[src/rtl/seq_divider_pkg.sv]
// Shared definitions for the sequential restoring divider:
// controller state encoding and the default operand width.
package seq_divider_pkg;

    localparam int DEFAULT_WIDTH = 8;

    typedef enum logic [1:0] {
        IDLE = 2'd0,
        RUN  = 2'd1,
        DONE = 2'd2
    } state_t;

endpackage

[src/rtl/seq_divider_rca_sub.sv]
// Ripple-carry subtractor for the divider's trial subtraction.
// It computes a - b as a + ~b + 1 through a chain of full-adder cells.
// borrow is the inverted final carry, so it is high when a < b.

// Single-bit full-adder cell.
module full_adder (
    input  logic a,
    input  logic b,
    input  logic cin,
    output logic s,
    output logic cout
);
    assign s    = a ^ b ^ cin;
    assign cout = (a & b) | (cin & (a ^ b));
endmodule

module rca_sub #(
    parameter int N = 9
) (
    input  logic [N-1:0] a,
    input  logic [N-1:0] b,
    output logic [N-1:0] diff,
    output logic         borrow
);
    logic [N:0] carry;

    // A carry-in of 1 together with the inverted b forms the two's-complement negation.
    assign carry[0] = 1'b1;

    generate
        for (genvar gi = 0; gi < N; gi++) begin : g_fa
            full_adder u_fa (
                .a    (a[gi]),
                .b    (~b[gi]),
                .cin  (carry[gi]),
                .s    (diff[gi]),
                .cout (carry[gi+1])
            );
        end
    endgenerate

    assign borrow = ~carry[N];
endmodule

[src/rtl/seq_divider.sv]
// Sequential unsigned restoring divider. It produces one quotient bit per clock, MSB first.
// Latency is fixed from accept to done, and the divider takes a new start in the cycle after done.
// Optional feature: define SEQ_DIVIDER_DBZ_EN to add the div_by_zero output.
// With that macro defined, a zero divisor bypasses the iterations.
module seq_divider
    import seq_divider_pkg::*;
#(
    parameter int WIDTH = DEFAULT_WIDTH
) (
    input  logic             clk,
    input  logic             rst,
    input  logic             start,
    input  logic [WIDTH-1:0] dividend,
    input  logic [WIDTH-1:0] divisor,
    output logic             busy,
    output logic             done,
    output logic [WIDTH-1:0] quotient,
    output logic [WIDTH-1:0] remainder
`ifdef SEQ_DIVIDER_DBZ_EN
    ,
    output logic             div_by_zero
`endif
);

    localparam int CW = (WIDTH > 1) ? $clog2(WIDTH) : 1;

    state_t           state_reg;
    logic [WIDTH:0]   prem_reg;     // partial remainder, one guard bit wider than operands
    logic [WIDTH-1:0] shift_reg;    // dividend bits leave at the MSB, quotient bits enter at the LSB
    logic [WIDTH-1:0] divisor_reg;
    logic [CW-1:0]    iter_reg;

`ifdef SEQ_DIVIDER_DBZ_EN
    logic             dbz_flag_reg; // current operation had a zero divisor
    logic             dbz_hold_reg; // one settling cycle so the zero-divisor result lands 2 cycles after accept
`endif

    logic [WIDTH:0]   trial;
    logic [WIDTH:0]   diff;
    logic             borrow;

    // The next dividend bit is shifted into the partial remainder before the trial subtract.
    assign trial = {prem_reg[WIDTH-1:0], shift_reg[WIDTH-1]};

    rca_sub #(
        .N (WIDTH + 1)
    ) u_rca_sub (
        .a      (trial),
        .b      ({1'b0, divisor_reg}),
        .diff   (diff),
        .borrow (borrow)
    );

    // Controller and datapath. Outputs are registered, and results change only on the edge that raises done.
    always_ff @(posedge clk) begin
        if (rst) begin
            state_reg    <= IDLE;
            busy         <= 1'b0;
            done         <= 1'b0;
            quotient     <= '0;
            remainder    <= '0;
            prem_reg     <= '0;
            shift_reg    <= '0;
            divisor_reg  <= '0;
            iter_reg     <= '0;
`ifdef SEQ_DIVIDER_DBZ_EN
            div_by_zero  <= 1'b0;
            dbz_flag_reg <= 1'b0;
            dbz_hold_reg <= 1'b0;
`endif
        end else begin
            case (state_reg)
                IDLE: begin
                    done <= 1'b0;
                    if (start) begin
                        busy        <= 1'b1;
                        divisor_reg <= divisor;
                        iter_reg    <= '0;
`ifdef SEQ_DIVIDER_DBZ_EN
                        if (divisor == '0) begin
                            // Preload the saturated result and go straight to the result stage.
                            shift_reg    <= '1;
                            prem_reg     <= {1'b0, dividend};
                            dbz_flag_reg <= 1'b1;
                            dbz_hold_reg <= 1'b1;
                            state_reg    <= DONE;
                        end else begin
                            shift_reg    <= dividend;
                            prem_reg     <= '0;
                            dbz_flag_reg <= 1'b0;
                            dbz_hold_reg <= 1'b0;
                            state_reg    <= RUN;
                        end
`else
                        shift_reg <= dividend;
                        prem_reg  <= '0;
                        state_reg <= RUN;
`endif
                    end else begin
                        busy <= 1'b0;
                    end
                end

                RUN: begin
                    // Keep the difference when there is no borrow; otherwise restore the shifted value.
                    prem_reg  <= borrow ? trial : diff;
                    shift_reg <= {shift_reg[WIDTH-2:0], ~borrow};
                    iter_reg  <= iter_reg + 1'b1;
                    if (iter_reg == CW'(WIDTH - 1)) begin
                        state_reg <= DONE;
                    end
                end

                DONE: begin
`ifdef SEQ_DIVIDER_DBZ_EN
                    if (dbz_hold_reg) begin
                        dbz_hold_reg <= 1'b0;
                    end else begin
                        quotient    <= shift_reg;
                        remainder   <= prem_reg[WIDTH-1:0];
                        div_by_zero <= dbz_flag_reg;
                        done        <= 1'b1;
                        state_reg   <= IDLE;
                    end
`else
                    quotient  <= shift_reg;
                    remainder <= prem_reg[WIDTH-1:0];
                    done      <= 1'b1;
                    state_reg <= IDLE;
`endif
                end

                default: begin
                    state_reg <= IDLE;
                end
            endcase
        end
    end

endmodule

[config.mk]
export PLATFORM = asap7
export DESIGN_NAME = seq_divider
export DESIGN_NICKNAME = d
export VERILOG_FILES = /design/src/rtl/seq_divider_pkg.sv /design/src/rtl/seq_divider_rca_sub.sv /design/src/rtl/seq_divider.sv
export SDC_FILE = /design/constraint.sdc
export NUM_CORES = 1
export LEC_CHECK = 0
export BUFFER_PORTS_ARGS = -buffer_cell BUFx2_ASAP7_75t_R
export CAP_MARGIN = 20
export CORE_MARGIN = 1.2
export CORE_UTILIZATION = 45
export CORNER = TC
export DETAILED_ROUTE_END_ITERATION = 10
export PLACE_DENSITY = 0.72
export SYNTH_ARGS = -nofsm -noshare
export SYNTH_HDL_FRONTEND = slang
export SYNTH_SLANG_ARGS = --single-unit
[constraint.sdc]
# times in ps, capacitances in fF
create_clock -name clk -period 1430 [get_ports clk]
set_input_delay 143 -clock clk [delete_from_list [all_inputs] [get_ports clk]]
set_output_delay 143 -clock clk [all_outputs]
set_load 1 [all_outputs]
Word-level counts from Yosys, hierarchy flattened
Cells that the tools add are included.
W data, S select, Z words.
{ "word_totals": {"ff_bits": 47, "latch_bits": 0, "mem_bits_rw": 0, "mem_bits_ro": 0, "in_bits": 19, "out_inout_bits": 18, "elab_cells": 83, "memories": 0} }
{ "op_classes": {"n_addsub": 1, "multipliers": 0, "n_div": 0, "magnitude_cmp": 0, "n_eq_ne": 5, "shifts": 0, "mux": 12, "n_bitwise": 50, "reduce_logical": 6} }
{ "op_table": {"columns": ["op", "n"], "rows": [
  ["$pmux W8 S2", 2],
  ["$mux W8", 3],
  ["$and A1 B1 Y1", 16],
  ["$xor A1 B1 Y1", 15],
  ["$not A1 Y1", 10],
  ["$or A1 B1 Y1", 9],
  ["$pmux W3 S2", 1],
  ["$reduce_and A2 Y1", 3],
  ["$mux W2", 2],
  ["$ne A2 B2 Y1 const B", 2],
  ["$pmux W2 S2", 1],
  ["$reduce_bool A2 Y1", 2],
  ["$add A3 B1 Y3 const B", 1],
  ["$eq A3 B3 Y1 const B", 1],
  ["$mux W3", 1],
  ["$eq A2 B1 Y1 const B", 1],
  ["$eq A2 B2 Y1 const B", 1],
  ["$logic_not A2 Y1", 1],
  ["$pmux W1 S2", 1],
  ["$mux W1", 1]
]} }

Depth between registers and ports, before layout
Gate-level depths: netlist (run 1).
{ "logic_depth": {"depth_word": 21, "ltp_mapped": 18, "mapped_depth_nobuf": 17} }

Hierarchy
A second synthesis (run 1) with hierarchy kept.
{ "unflattened": {"hier_cells": 285, "area_unflattened_um2": 35.167} }
{ "modules_own_cells": {"columns": ["mod", "instances", "cells_each", "area_each_um2", "seq_area_each_um2"], "rows": [
  ["seq_divider", 1, 247, 31.245, 13.705],
  ["full_adder", 9, 3, 0.350, 0.000],
  ["rca_sub", 1, 11, 0.773, 0.000]
]} }

Worst setup path after synthesis (run 1)
No wires, ideal clock.
{ "synth_path": {"kind": "register to register", "start": "register shift_reg[7]", "end": "register prem_reg[6]", "setup_ps": 20.5, "t_arrival_ps": 476.1, "required_ps": 1409.5, "slack_ps": 933.5, "path_stages_with_launch": 19, "path_buffers": 1, "synth_period_minus_slack_ps": 496.5, "cell_sequence": "DFFHQNx1 INVx1 OR2x2 FAx1 INVx1 FAx1 INVx1 FAx1 INVx1 FAx1 INVx1 FAx1 INVx1 FAx1 INVx1 MAJx2 BUFx3 OAI21x1 AO32x1"} }
{ "synth_between": {"elab_chain_cells": 20, "elab_cells_between_ends": 22, "cone_classes": "mux: 2; bitwise: 20"} }
{ "synth_rtl": {"columns": ["element", "line_no", "text"], "rows": [
  ["start: declaration", "seq_divider.sv:29", "logic [WIDTH-1:0] shift_reg;"],
  ["start signal: assignment", "seq_divider.sv:95", "shift_reg <= dividend;"],
  ["start signal: assignment", "seq_divider.sv:107", "shift_reg <= {shift_reg[WIDTH-2:0], ~borrow};"],
  ["$and A1 B1 Y1 / $xor A1 B1 Y1 (equally long branches)", "seq_divider_rca_sub.sv:14", "assign cout = (a & b) | (cin & (a ^ b));"],
  ["$or A1 B1 Y1 *", "seq_divider_rca_sub.sv:14", null],
  ["$and A1 B1 Y1 *", "seq_divider_rca_sub.sv:14", null],
  ["$or A1 B1 Y1 *", "seq_divider_rca_sub.sv:14", null],
  ["$and A1 B1 Y1 *", "seq_divider_rca_sub.sv:14", null],
  ["$or A1 B1 Y1 *", "seq_divider_rca_sub.sv:14", null],
  ["$and A1 B1 Y1 *", "seq_divider_rca_sub.sv:14", null],
  ["$or A1 B1 Y1 *", "seq_divider_rca_sub.sv:14", null],
  ["[4 not listed]", null, null],
  ["$and A1 B1 Y1", "seq_divider_rca_sub.sv:14", null],
  ["$or A1 B1 Y1", "seq_divider_rca_sub.sv:14", null],
  ["$and A1 B1 Y1", "seq_divider_rca_sub.sv:14", null],
  ["$or A1 B1 Y1", "seq_divider_rca_sub.sv:14", null],
  ["$and A1 B1 Y1", "seq_divider_rca_sub.sv:14", null],
  ["$or A1 B1 Y1", "seq_divider_rca_sub.sv:14", null],
  ["$mux W8 *", "seq_divider.sv:106", "prem_reg <= borrow ? trial : diff;"],
  ["$pmux W8 S2 *", "seq_divider.sv:72", "case (state_reg)"],
  ["end signal: assignment", "seq_divider.sv:106", null],
  ["end: declaration", "seq_divider.sv:28", "logic [WIDTH:0] prem_reg;"]
]} }
Mark *: on every way between the ends. The rest lies on a longest branch, timed or not.
A chain may end at the register's enable or synchronous reset.

Worst setup path in the final report (run 1)
Ends and elaborated chain as after synthesis.

==> results of run 1 <==
[power groups by stage]
stage	combinational [mW]	clock (mW)	sequential (mW)
final	0.0194	0.0188	0.0429
after global routing	0.0205	0.0199	0.0430
after CTS	0.0194	0.0190	0.0429
after detailed placement	0.0193	0	0.0447
after global placement	0.0191	0	0.0447
after floorplan	0.0197	0	0.0443
[worst min path at each step]
stage	end	slack [ps]	cells after the start
3_5_place_dp	state_reg[1]	65	2
3_3_place_gp	state_reg[1]	64	2
4_1_cts	state_reg[1]	63	2
6_report	state_reg[1]	62	2
2_1_floorplan	state_reg[1]	62	2
5_1_grt	state_reg[1]	68	2
[cells by family after synthesis]
| group | share of synthesized area, % |
|---|---|
| compound gates | 23.72 |
| xor+xnor | 0.4626 |
| fa+ha+maj | 4.289 |
| buf+inv | 14.09 |
| flops | 39.53 |
| simple gates | 17.91 |
[routing by layer]
layer  wire length, um  share of wire (%)
M7                   0                  0
M6                   0                  0
M2                 241                 44
M3                 245                 44
M4                  38                6.9
M5                  26                4.7
[through the flow]
step	hold WS (ps)	std cells	power, mW	util, %	setup slack (ps)
after CTS	62.59	350	0.08133	51.11	909.0
after global routing	67.56	350	0.08341	51.11	886.0
after floorplan	62.16	265	0.06407	-	933.5
after detailed placement	65.01	342	0.06401	50.19	914.2
after global placement	63.81	342	0.06377	50.19	924.0
final	61.89	350	0.08107	51.11	908.4
[layout make-up]
cell class	instances	share of cell area (%)
Clock buffer	8	1.803
Sequential cell	47	36.85
Timing Repair Buffer	36	7.056
Inverter	50	6.194
Tap cell	62	4.861
Multi-Input combinational cell	147	43.24
[synthesized netlist by cell type]
cell / count / area [sq um]
OR4x1: 1 / 0.1021
MAJx2: 2 / 0.2624
NAND2x1: 17 / 1.487
DFFHQNx1: 47 / 13.71
OR5x1: 1 / 0.1166
BUFx12f: 3 / 0.7873
INVx4: 1 / 0.08748
BUFx3: 3 / 0.2624
OR2x2: 1 / 0.08748
NAND2x2: 1 / 0.1458
NOR2x1: 2 / 0.1750
FAx1: 6 / 1.225
AO21x1: 11 / 0.9623
OR3x1: 25 / 2.187
INVx1: 47 / 2.056
AO32x1: 3 / 0.3499
BUFx2: 9 / 0.6561
BUFx6f: 6 / 0.8748
AOI21x1: 4 / 0.4666
INVx5: 1 / 0.1021
AO31x2: 5 / 1.166
AO32x2: 1 / 0.1312
INVx2: 1 / 0.05832
AND4x1: 3 / 0.3062
AND2x2: 2 / 0.1750
AND3x1: 15 / 1.312
XNOR2x2: 1 / 0.1604
AO21x2: 1 / 0.1021
OA211x2: 32 / 3.732
AND4x2: 1 / 0.1166
OAI21x1: 6 / 0.6998
OA21x2: 6 / 0.6124
[cell usage in the layout (no fill, tap or decap), drive strengths merged, types with 6 or more instances in the layout]
cell type and count:
AO21 12, NAND2 18, OAI21 6, AND3 15
OA21 6, BUF 44, INV 50, OA211 32
DFFHQN 47, FA 6, OR3 25
[worst min-delay path: stages (launching register included)]
cell and delay, ps:
DFFHQNx1 59, OR4x1 18, INVx1 6
==> summary.md, run 1 <==
| Metric | Value |
|---|---|
| Outcome | `completed` |
| Vias in the first global route | `2133` |
| Drt initial violations | `91` |
| Multi-input logic area | `16.08 sq um` |
| RSZ-0062 raised after global routing | `no` |
| Final layout net count | `312` |
| Final-report setup violation count | `0` |
| Share of cells above drive strength 1 | `34.72%` |
| Levels on crit path | `17` |
| CTS tree | `built` |
| WP data arrival | `578 ps` |
| Fin. max-slew vios | `0` |
| Post-synthesis area per instance | `0.1308 sq um` |
| Min-Delay Path Class | `flip-flop to flip-flop` |
| Clk sink count | `47` |
| RR Endpoint | `prem_reg[6]` |
| CP endpoint | `prem_reg[6]` |
| Worst Path Max Fanout | `13` |
| Syn_nets | `290` |
| Crit path capture type | `flip-flop` |
| GP Congestion | `0.5288` |
| Placed Instance Area | `36.52 sq um` |
| Vias per cell | `6.491` |
| Req. time, crit path | `1486 ps` |
| IO buf count | `36` |
| M3 usage | `9.958%` |
| Static leakage | `31.92 nW` |
| Register-to-Register Path Depth | `17` |
| Net switching power figure | `24.27 uW` |
| Max-cap check violation count | `0` |
| Distinct cells, synth | `32` |
| Syn-to-layout area delta | `7.276%` |
| Busiest grt layer | `M2` |
| Worst setup path start | `shift_reg[7]` |
| Critical path, cell by cell | `INVx1, OR2x2, FAx1, INVx1, FAx1, INVx1, FAx1, INVx1, FAx1, INVx1, FAx1, INVx1, FAx1, INVx1, MAJx2, OR3x1, AO32x1` |
| P per Cell Area | `2180 nW/um^2` |
| Grt M2 use | `13.03%` |
| Register area | `13.71 sq um` |
| Crit-path leading delay family | `adder cells` |
| Post-cts gate resize count | `0` |
| Clock transition at path regs | `41 ps` |
| Routed wire per std cell | `1.580 um` |
| Clk_skew | `5.954 ps` |
| DRC Markers | `0` |
| Sw Ratio | `29.94%` |
| ANT nets after route | `0` |
| Core Rows | `31` |
| Post-route cell area | `37.19 sq um` |
| Root buf cell | `BUFx2` |
| # IOs | `37` |
| H-tree Lvls | `2` |
| Via count | `2272` |
| Clock Path Buffers | `2` |
| Clk pwr share | `23.2%` |
| Die Y | `11.18 um` |
| Most common cell on crit path | `INVx1` |
| Slowest stage delay, CP | `64 ps` |
| Clock latency on the worst-skew pair | `56 ps` |
| Total wire length | `553 um` |
| Post-CTS Setup Repair Bufs | `0` |
| Post-synthesis cell count | `265` |
| Combinational fraction of design power | `23.9%` |
| Starting Density | `47.65%` |
| Total Routing Usage GR | `5.549%` |
| Max_slew headroom | `32.03%` |
| Post-synthesis sequential area ratio | `39.53%` |
| Hpwl dp | `392.7 um` |
| Post-route clock period utilization | `36.48%` |
| M4 Use GR | `1.809%` |
| DRT Pass-1 Iters | `3` |
| Crit path buf inv count | `7` |
| Mapped cell area | `34.67 sq um` |
| Antenna cells | `0` |
| Die Footprint | `124.9 sq um` |
| Post-CTS Hold Buffers | `0` |
| Filler cells | `425` |
| Grt total ovfl | `0` |
| Crit start category | `flip-flop` |
| Largest net degree at the start of global routing | `47` |
| First-pass GRT wire length | `912 um` |
| Maximum VDD drop | `0.5126 mV` |
| Core box area | `72.77 sq um` |
| Hold Fails Final Rpt | `0` |
| Worst R2R Start | `shift_reg[7]` |
| Hold_sp | `iter_reg[2]` |
| WS Path Type | `flip-flop to flip-flop` |
| Power Internal | `56.76 uW` |
| Sequential share of power | `52.9%` |
| Fmax | `1.917 GHz` |
| Synth Warn # | `1` |
| Worst Max-Slew Pin Slew | `217.5 ps` |
| #FFs+latches synth | `47` |
| Reg2reg setup slack | `908 ps` |
| Setup total negative slack | `0 ps` |
| Die W | `11.18 um` |
| CTS Buf Count | `5` |
| Slowest cell on crit path | `DFFHQNx1` |
| Min Tclk post-route | `521.6 ps` |
Note: power is estimated with default switching activity, not from simulation.
==> run 2, diff against run 1 <==
- ABC_AREA: not set -> 1
- PLACE_DENSITY: 0.72 -> 0.71
- clock period: 1430 -> 540 ps (I/O delays scaled with it)
==> run 2 against run 1 <==
Against the previous run:
- first-iteration DRC count fell by 22%
- routed wire length decreased by 3.3%
- total power rose to 2.8 times the previous value
- global-route usage shrank 0.062 points
- maximum frequency rose by 4.9%
- worst hold slack got worse by 44 ps
- area after synthesis is 0.50% higher
- register-to-register slack got worse by 870 ps
- clock power increased to 2.6 times the previous value
- synthesized cell count increased by 6.8%
- via count is 4.1% lower
- critical endpoint is now prem_reg[4]
- largest power group unchanged
==> summary.md, run 2 <==
| Metric | Value |
|---|---|
| Total wire length | `535 um` |
| Crit start category | `flip-flop` |
| M4 Use GR | `2.164%` |
| Fin util | `51.20%` |
| Core Rows | `32` |
| Complex-gate fraction of the synthesized area | `18.03%` |
| Clk sink count | `47` |
| Grt M2 use | `13.03%` |
| Busiest grt layer | `M2` |
| Die W | `11.20 um` |
| First-pass GRT wire length | `904 um` |
| Post-synthesis cell count | `283` |
| Min-Delay Path Class | `input port to flip-flop` |
| Asr flop ratio synth | `0%` |
| Maximum VDD drop | `1.783 mV` |
| CTS Buf Count | `5` |
| Static leakage | `32.22 nW` |
| Syn-to-layout area delta | `11.05%` |
| Root buf cell | `BUFx2` |
| Largest family of logic cells by synthesized area | `simple AND/OR/NAND/NOR gates` |
| M3 usage | `9.425%` |
| Cells after DPL | `371` |
| IO buf count | `36` |
| Slowest cell on crit path | `OAI21x1` |
| Share of cells above drive strength 1 | `30.48%` |
| Setup total negative slack | `0 ps` |
| WS Path Type | `flip-flop to flip-flop` |
| Slowest stage delay, CP | `71 ps` |
| Crit path buf inv count | `7` |
| Commonest non-fill, non-tap cell in the layout | `INVx1` |
| Register-to-Register Path Depth | `18` |
| Share of the synthesized area in the top cell type | `39.33%` |
| H-tree Lvls | `2` |
| Via count | `2178` |
| Fmax | `2.012 GHz` |
| Clk_skew | `5.255 ps` |
| Post-route clock period utilization | `92.05%` |
| Die Footprint | `125.4 sq um` |
| Register area | `13.71 sq um` |
| WP data arrival | `537 ps` |
| Outcome | `completed` |
| Die Y | `11.20 um` |
| XOR/XNOR share of the synthesized area | `1.381%` |
| Min Tclk post-route | `497.1 ps` |
| Hpwl dp | `397.3 um` |
| ANT nets after route | `0` |
| Clock latency on the worst-skew pair | `56 ps` |
| Worst Hold Path Cells | `3` |
| GP Congestion | `0.5303` |
| Core box area | `75.58 sq um` |
| Levels on crit path | `18` |
| Post-CTS Setup Repair Bufs | `0` |
| Distinct cells, synth | `28` |
| Post-synth top cells | `INVx1 (50), NAND2x1 (49), DFFHQNx1 (47)` |
| Worst R2R Start | `divisor_reg[0]` |
| Hold Fails Final Rpt | `0` |
| P per Cell Area | `5904 nW/um^2` |
| Prevailing post-synth register cell | `DFFHQNx1` |
| Post-synthesis simple-gate area fraction | `26.23%` |
| Filler cells | `436` |
| RSZ-0062 raised after global routing | `no` |
| Largest net degree at the start of global routing | `38` |
| Drt initial violations | `71` |
| DRT Pass-1 Iters | `2` |
| Synth top area cells | `DFFHQNx1 (39%), NAND2x1 (12%), OA211x2 (7.0%)` |
| # IOs | `37` |
| Post-synthesis area per instance | `0.1231 sq um` |
| Hold_sp | `dividend[0]` |
| Reg2reg setup slack | `43 ps` |
| Max-cap check violation count | `0` |
| Commonest cells after routing, fill and taps aside | `INVx1 (50), NAND2x1 (49), DFFHQNx1 (47), BUFx2 (42), OA211x2 (21)` |
| Clock transition at path regs | `40 ps` |
| Post-CTS Hold Buffers | `0` |
| Worst Max-Slew Pin Slew | `212.7 ps` |
| Fin cells | `379` |
| Critical path, cell by cell | `INVx1, NAND2x1, FAx1, INVx1, FAx1, INVx1, FAx1, INVx1, FAx1, INVx1, FAx1, INVx1, FAx1, OAI21x1, INVx5, NAND2x1, NAND2x1, AOI21x1` |
| Worst setup path start | `divisor_reg[0]` |
| Total Routing Usage GR | `5.487%` |
| Max_slew headroom | `33.53%` |
| Final layout net count | `339` |
| Final hold slack | `18.08 ps` |
| Mapped cell area | `34.85 sq um` |
| Vias in the first global route | `2071` |
| Vias per cell | `5.747` |
| Synth Warn # | `1` |
| Req. time, crit path | `580 ps` |
| RR Endpoint | `prem_reg[4]` |
| Clock Path Buffers | `2` |
| Fin. max-slew vios | `0` |
| Multi-input logic area | `17.13 sq um` |
| Routed wire per std cell | `1.412 um` |
| Antenna cells | `0` |
| Crit-path leading delay family | `buffers and inverters` |
| Post-cts gate resize count | `0` |
| Crit path capture type | `flip-flop` |
| Final-report setup violation count | `0` |
| Most frequent cell after synthesis | `INVx1` |
| Grt total ovfl | `0` |
| Starting Density | `46.10%` |
| Hold path endpoint | `shift_reg[0]` |
| Adder-cell share of the synthesized area | `3.515%` |
| Post-synthesis sequential area ratio | `39.33%` |
| Worst Path Max Fanout | `10` |
| DRC Markers | `0` |
| #FFs+latches synth | `47` |
| Syn_nets | `308` |
| Leading area contributor after synthesis | `DFFHQNx1` |
| CTS tree | `built` |
[run 2: changes by cell type after synthesis, moves of 11 or more]
cell,change
AND2x2,+14
AOI21x1,+13
NAND2x1,+32
NOR2x1,+16
OA211x2,-11
OR3x1,-18
[run 2: cell type report]
cell class	instances	area share (%)
flip-flops and latches	47	35.42
clock buffers	8	1.733
repair buffers	39	7.460
multi-input cells	168	44.27
well taps	64	4.823
inverters	53	6.292
[run 2: worst max-delay path by stage]
stage | end
floorplan | prem_reg[7]
global placement | prem_reg[6]
detailed placement | prem_reg[4]
CTS | prem_reg[4]
global route | prem_reg[6]
finish | prem_reg[4]
[run 2: where the power goes]
group / internal (mW) / leakage (nW) / switching, mW
sequential: 0.110 / 10.4 / 0.00565
combinational: 0.0261 / 21.1 / 0.0375
clock: 0.0180 / 0.682 / 0.0313
[run 2: kinds of logic (layout without fill, tap and decap cells)]
kind of cell    Yosys count  count (layout)
xor+xnor                  3               3
simple gates            103             103
flops                    47              47
fa+ha+maj                 6               6
buf+inv                  68             100
compound gates           56              56
[run 2: through the flow]
step / instance area [sq um] / total power, mW / setup slack [ps]
2_1_floorplan: 34.85 / 0.1815 / 84.37
3_3_place_gp: 38.02 / 0.1835 / 56.22
3_5_place_dp: 38.02 / 0.1843 / 48.50
4_1_cts: 38.70 / 0.2296 / 41.73
5_1_grt: 38.70 / 0.2365 / 14.14
6_report: 38.70 / 0.2285 / 42.92
[run 2: routing by layer]
metal / wire length (um) / vias up / share of wire (%)
M1: - / 931 / -
M2: 240 / 1137 / 45
M3: 226 / 88 / 42
M4: 40 / 22 / 7.5
M5: 28 / 0 / 5.2
M6: 0 / 0 / 0
M7: 0 / - / 0
[run 2: worst min-delay path: stages]
cell and delay [ps]:
BUFx2 16, OAI22x1 14, AOI21x1 10
==> run 3, diff against run 2 <==
- clock period: 540 -> 610 ps (I/O delays scaled with it)
==> run 3 against run 2 <==
Against the previous run:
- total power shrank 12%
- critical path depth shrank 1
- die area is the same
- sequential share of layout area grew 0.16 points
- clock power shrank 11%
- non-clock buffer count shrank 2
- routed wire length shrank 1.5%
- final cell count shrank 0.53%
- critical endpoint is now prem_reg[5]
- largest cell class unchanged
==> summary.md, run 3 (synthesis gave the netlist of run 2 again) <==
| Metric | Value |
|---|---|
| Outcome | `completed` |
| Power consumption | `202.1 uW` |
| Setup total negative slack | `0 ps` |
| Clock latency on the worst-skew pair | `55 ps` |
| Largest net degree at the start of global routing | `38` |
| DRT Pass-1 Iters | `3` |
| Clock Path Buffers | `2` |
| P per Cell Area | `5246 nW/um^2` |
| First-pass GRT wire length | `898 um` |
| Crit start category | `flip-flop` |
| Cells after DPL | `369` |
| Post-cts gate resize count | `0` |
| CTS Buf Count | `5` |
| Power Internal | `136.2 uW` |
| Final hold slack | `25.71 ps` |
| Static leakage | `31.98 nW` |
| Die Y | `11.20 um` |
| Slowest cell on crit path | `DFFHQNx1` |
| Max-cap check violation count | `0` |
| Clk pwr share | `21.6%` |
| Combinational fraction of design power | `27.6%` |
| Maximum VDD drop | `1.266 mV` |
| RSZ-0062 raised after global routing | `no` |
| Fin. max-slew vios | `0` |
| Die W | `11.20 um` |
| Total Routing Usage GR | `5.445%` |
| Post-route clock period utilization | `84.08%` |
| Core box area | `75.58 sq um` |
| Starting Density | `46.10%` |
| Routed wire per std cell | `1.398 um` |
| Max_slew headroom | `26.09%` |
| Fmax | `1.950 GHz` |
| Post-CTS Setup Repair Bufs | `0` |
| Final-report setup violation count | `0` |
| Min Tclk post-route | `512.9 ps` |
| DRC Markers | `0` |
| Clk_skew | `5.171 ps` |
| Vias per cell | `5.671` |
| Worst Path Max Fanout | `10` |
| Net switching power figure | `65.88 uW` |
| WP data arrival | `552 ps` |
| Die Footprint | `125.4 sq um` |
| Core Rows | `32` |
| Critical path, cell by cell | `NAND2x1, FAx1, INVx1, FAx1, INVx1, FAx1, INVx1, FAx1, INVx1, FAx1, INVx1, FAx1, OAI21x1, INVx5, NAND2x1, NAND2x1, AOI21x1` |
| H-tree Lvls | `2` |
| Slowest stage delay, CP | `79 ps` |
| Most common cell on crit path | `FAx1` |
| Clk sink count | `47` |
| Root buf cell | `BUFx2` |
| Sequential share of power | `50.8%` |
| Commonest cells after routing, fill and taps aside | `INVx1 (50), NAND2x1 (49), DFFHQNx1 (47), BUFx2 (42), OA211x2 (21)` |
| Hpwl dp | `392.3 um` |
| Share of cells above drive strength 1 | `30.03%` |
| Worst Max-Slew Pin Slew | `236.5 ps` |
| Vias in the first global route | `2086` |
| Drt initial violations | `77` |
| CTS tree | `built` |
| Antenna cells | `0` |
| Syn-to-layout area delta | `10.54%` |
| IO buf count | `36` |
| Via count | `2138` |
| Fin cells | `377` |
| Sw Ratio | `32.60%` |
| Req. time, crit path | `649 ps` |
| Total wire length | `527 um` |
| Min-Delay Path Class | `input port to flip-flop` |
| Commonest non-fill, non-tap cell in the layout | `INVx1` |
| Crit path capture type | `flip-flop` |
| Final layout net count | `337` |
| Clock transition at path regs | `40 ps` |
| # IOs | `37` |
| Grt total ovfl | `0` |
| WS Path Type | `flip-flop to flip-flop` |
| Post-CTS Hold Buffers | `0` |
| GP Congestion | `0.5320` |
| ANT nets after route | `0` |
| Hold Fails Final Rpt | `0` |
-- run 3: cell types whose count changed in the layout (fill, tap and decap cells not counted) --
cell | previous run | this run
BUFx3 | 3 | 1
-- run 3: cell type report --
type                       instances  area [sq um]
inverter                          53         2.435
tap                               64         1.866
multi-input combinational        168         17.13
timing repair buffer              37         2.712
sequential                        47         13.71
fill                             419         37.06
clock buffer                       8        0.6707
-- run 3: through the flow --
step | setup WS, ps | area (sq um) | util [%]
global route | 72.32 | 38.52 | 50.96
CTS | 94.70 | 38.52 | 50.96
floorplan | 154.4 | 34.85 | -
finish | 97.12 | 38.52 | 50.96
detailed placement | 103.1 | 37.85 | 50.08
global placement | 114.4 | 37.85 | 50.08
-- run 3: final timing paths --
| check | from | to | slack [ps] | cells past startpoint |
|---|---|---|---|---|
| worst min register to register | iter_reg[2] | state_reg[1] | 67 | 2 |
| worst max register to register | shift_reg[7] | prem_reg[5] | 97 | 17 |
| worst max-delay path | shift_reg[7] | prem_reg[5] | 97 | 17 |
| worst min-delay path | dividend[0] | shift_reg[0] | 26 | 3 |
-- run 3: power groups by stage --
stage / Combinational, mW / Clock [mW] / Sequential (mW)
CTS: 0.0562 / 0.0445 / 0.103
finish: 0.0558 / 0.0436 / 0.103
global placement: 0.0555 / 0 / 0.107
global route: 0.0592 / 0.0471 / 0.103
floorplan: 0.0545 / 0 / 0.106
detailed placement: 0.0561 / 0 / 0.107
-- run 3: layer usage --
metal	vias to the layer above	routed length, um	global-route usage [%]
M3	79	228	9.549
M5	0	26	2.343
M1	928	-	-
M4	23	32	1.712
M2	1108	239	13.16
M6	0	0	0
M7	-	0	0
-- run 3: critical path, delay by kind of cell, from the launching register on --
kind | cells | cell delay, ps
buffers and inverters | 6 | 126
AND/OR/NAND/NOR | 3 | 62
AO/OA/AOI/OAI | 2 | 85
adder cells (fa/ha/maj) | 6 | 143
flip-flops | 1 | 79
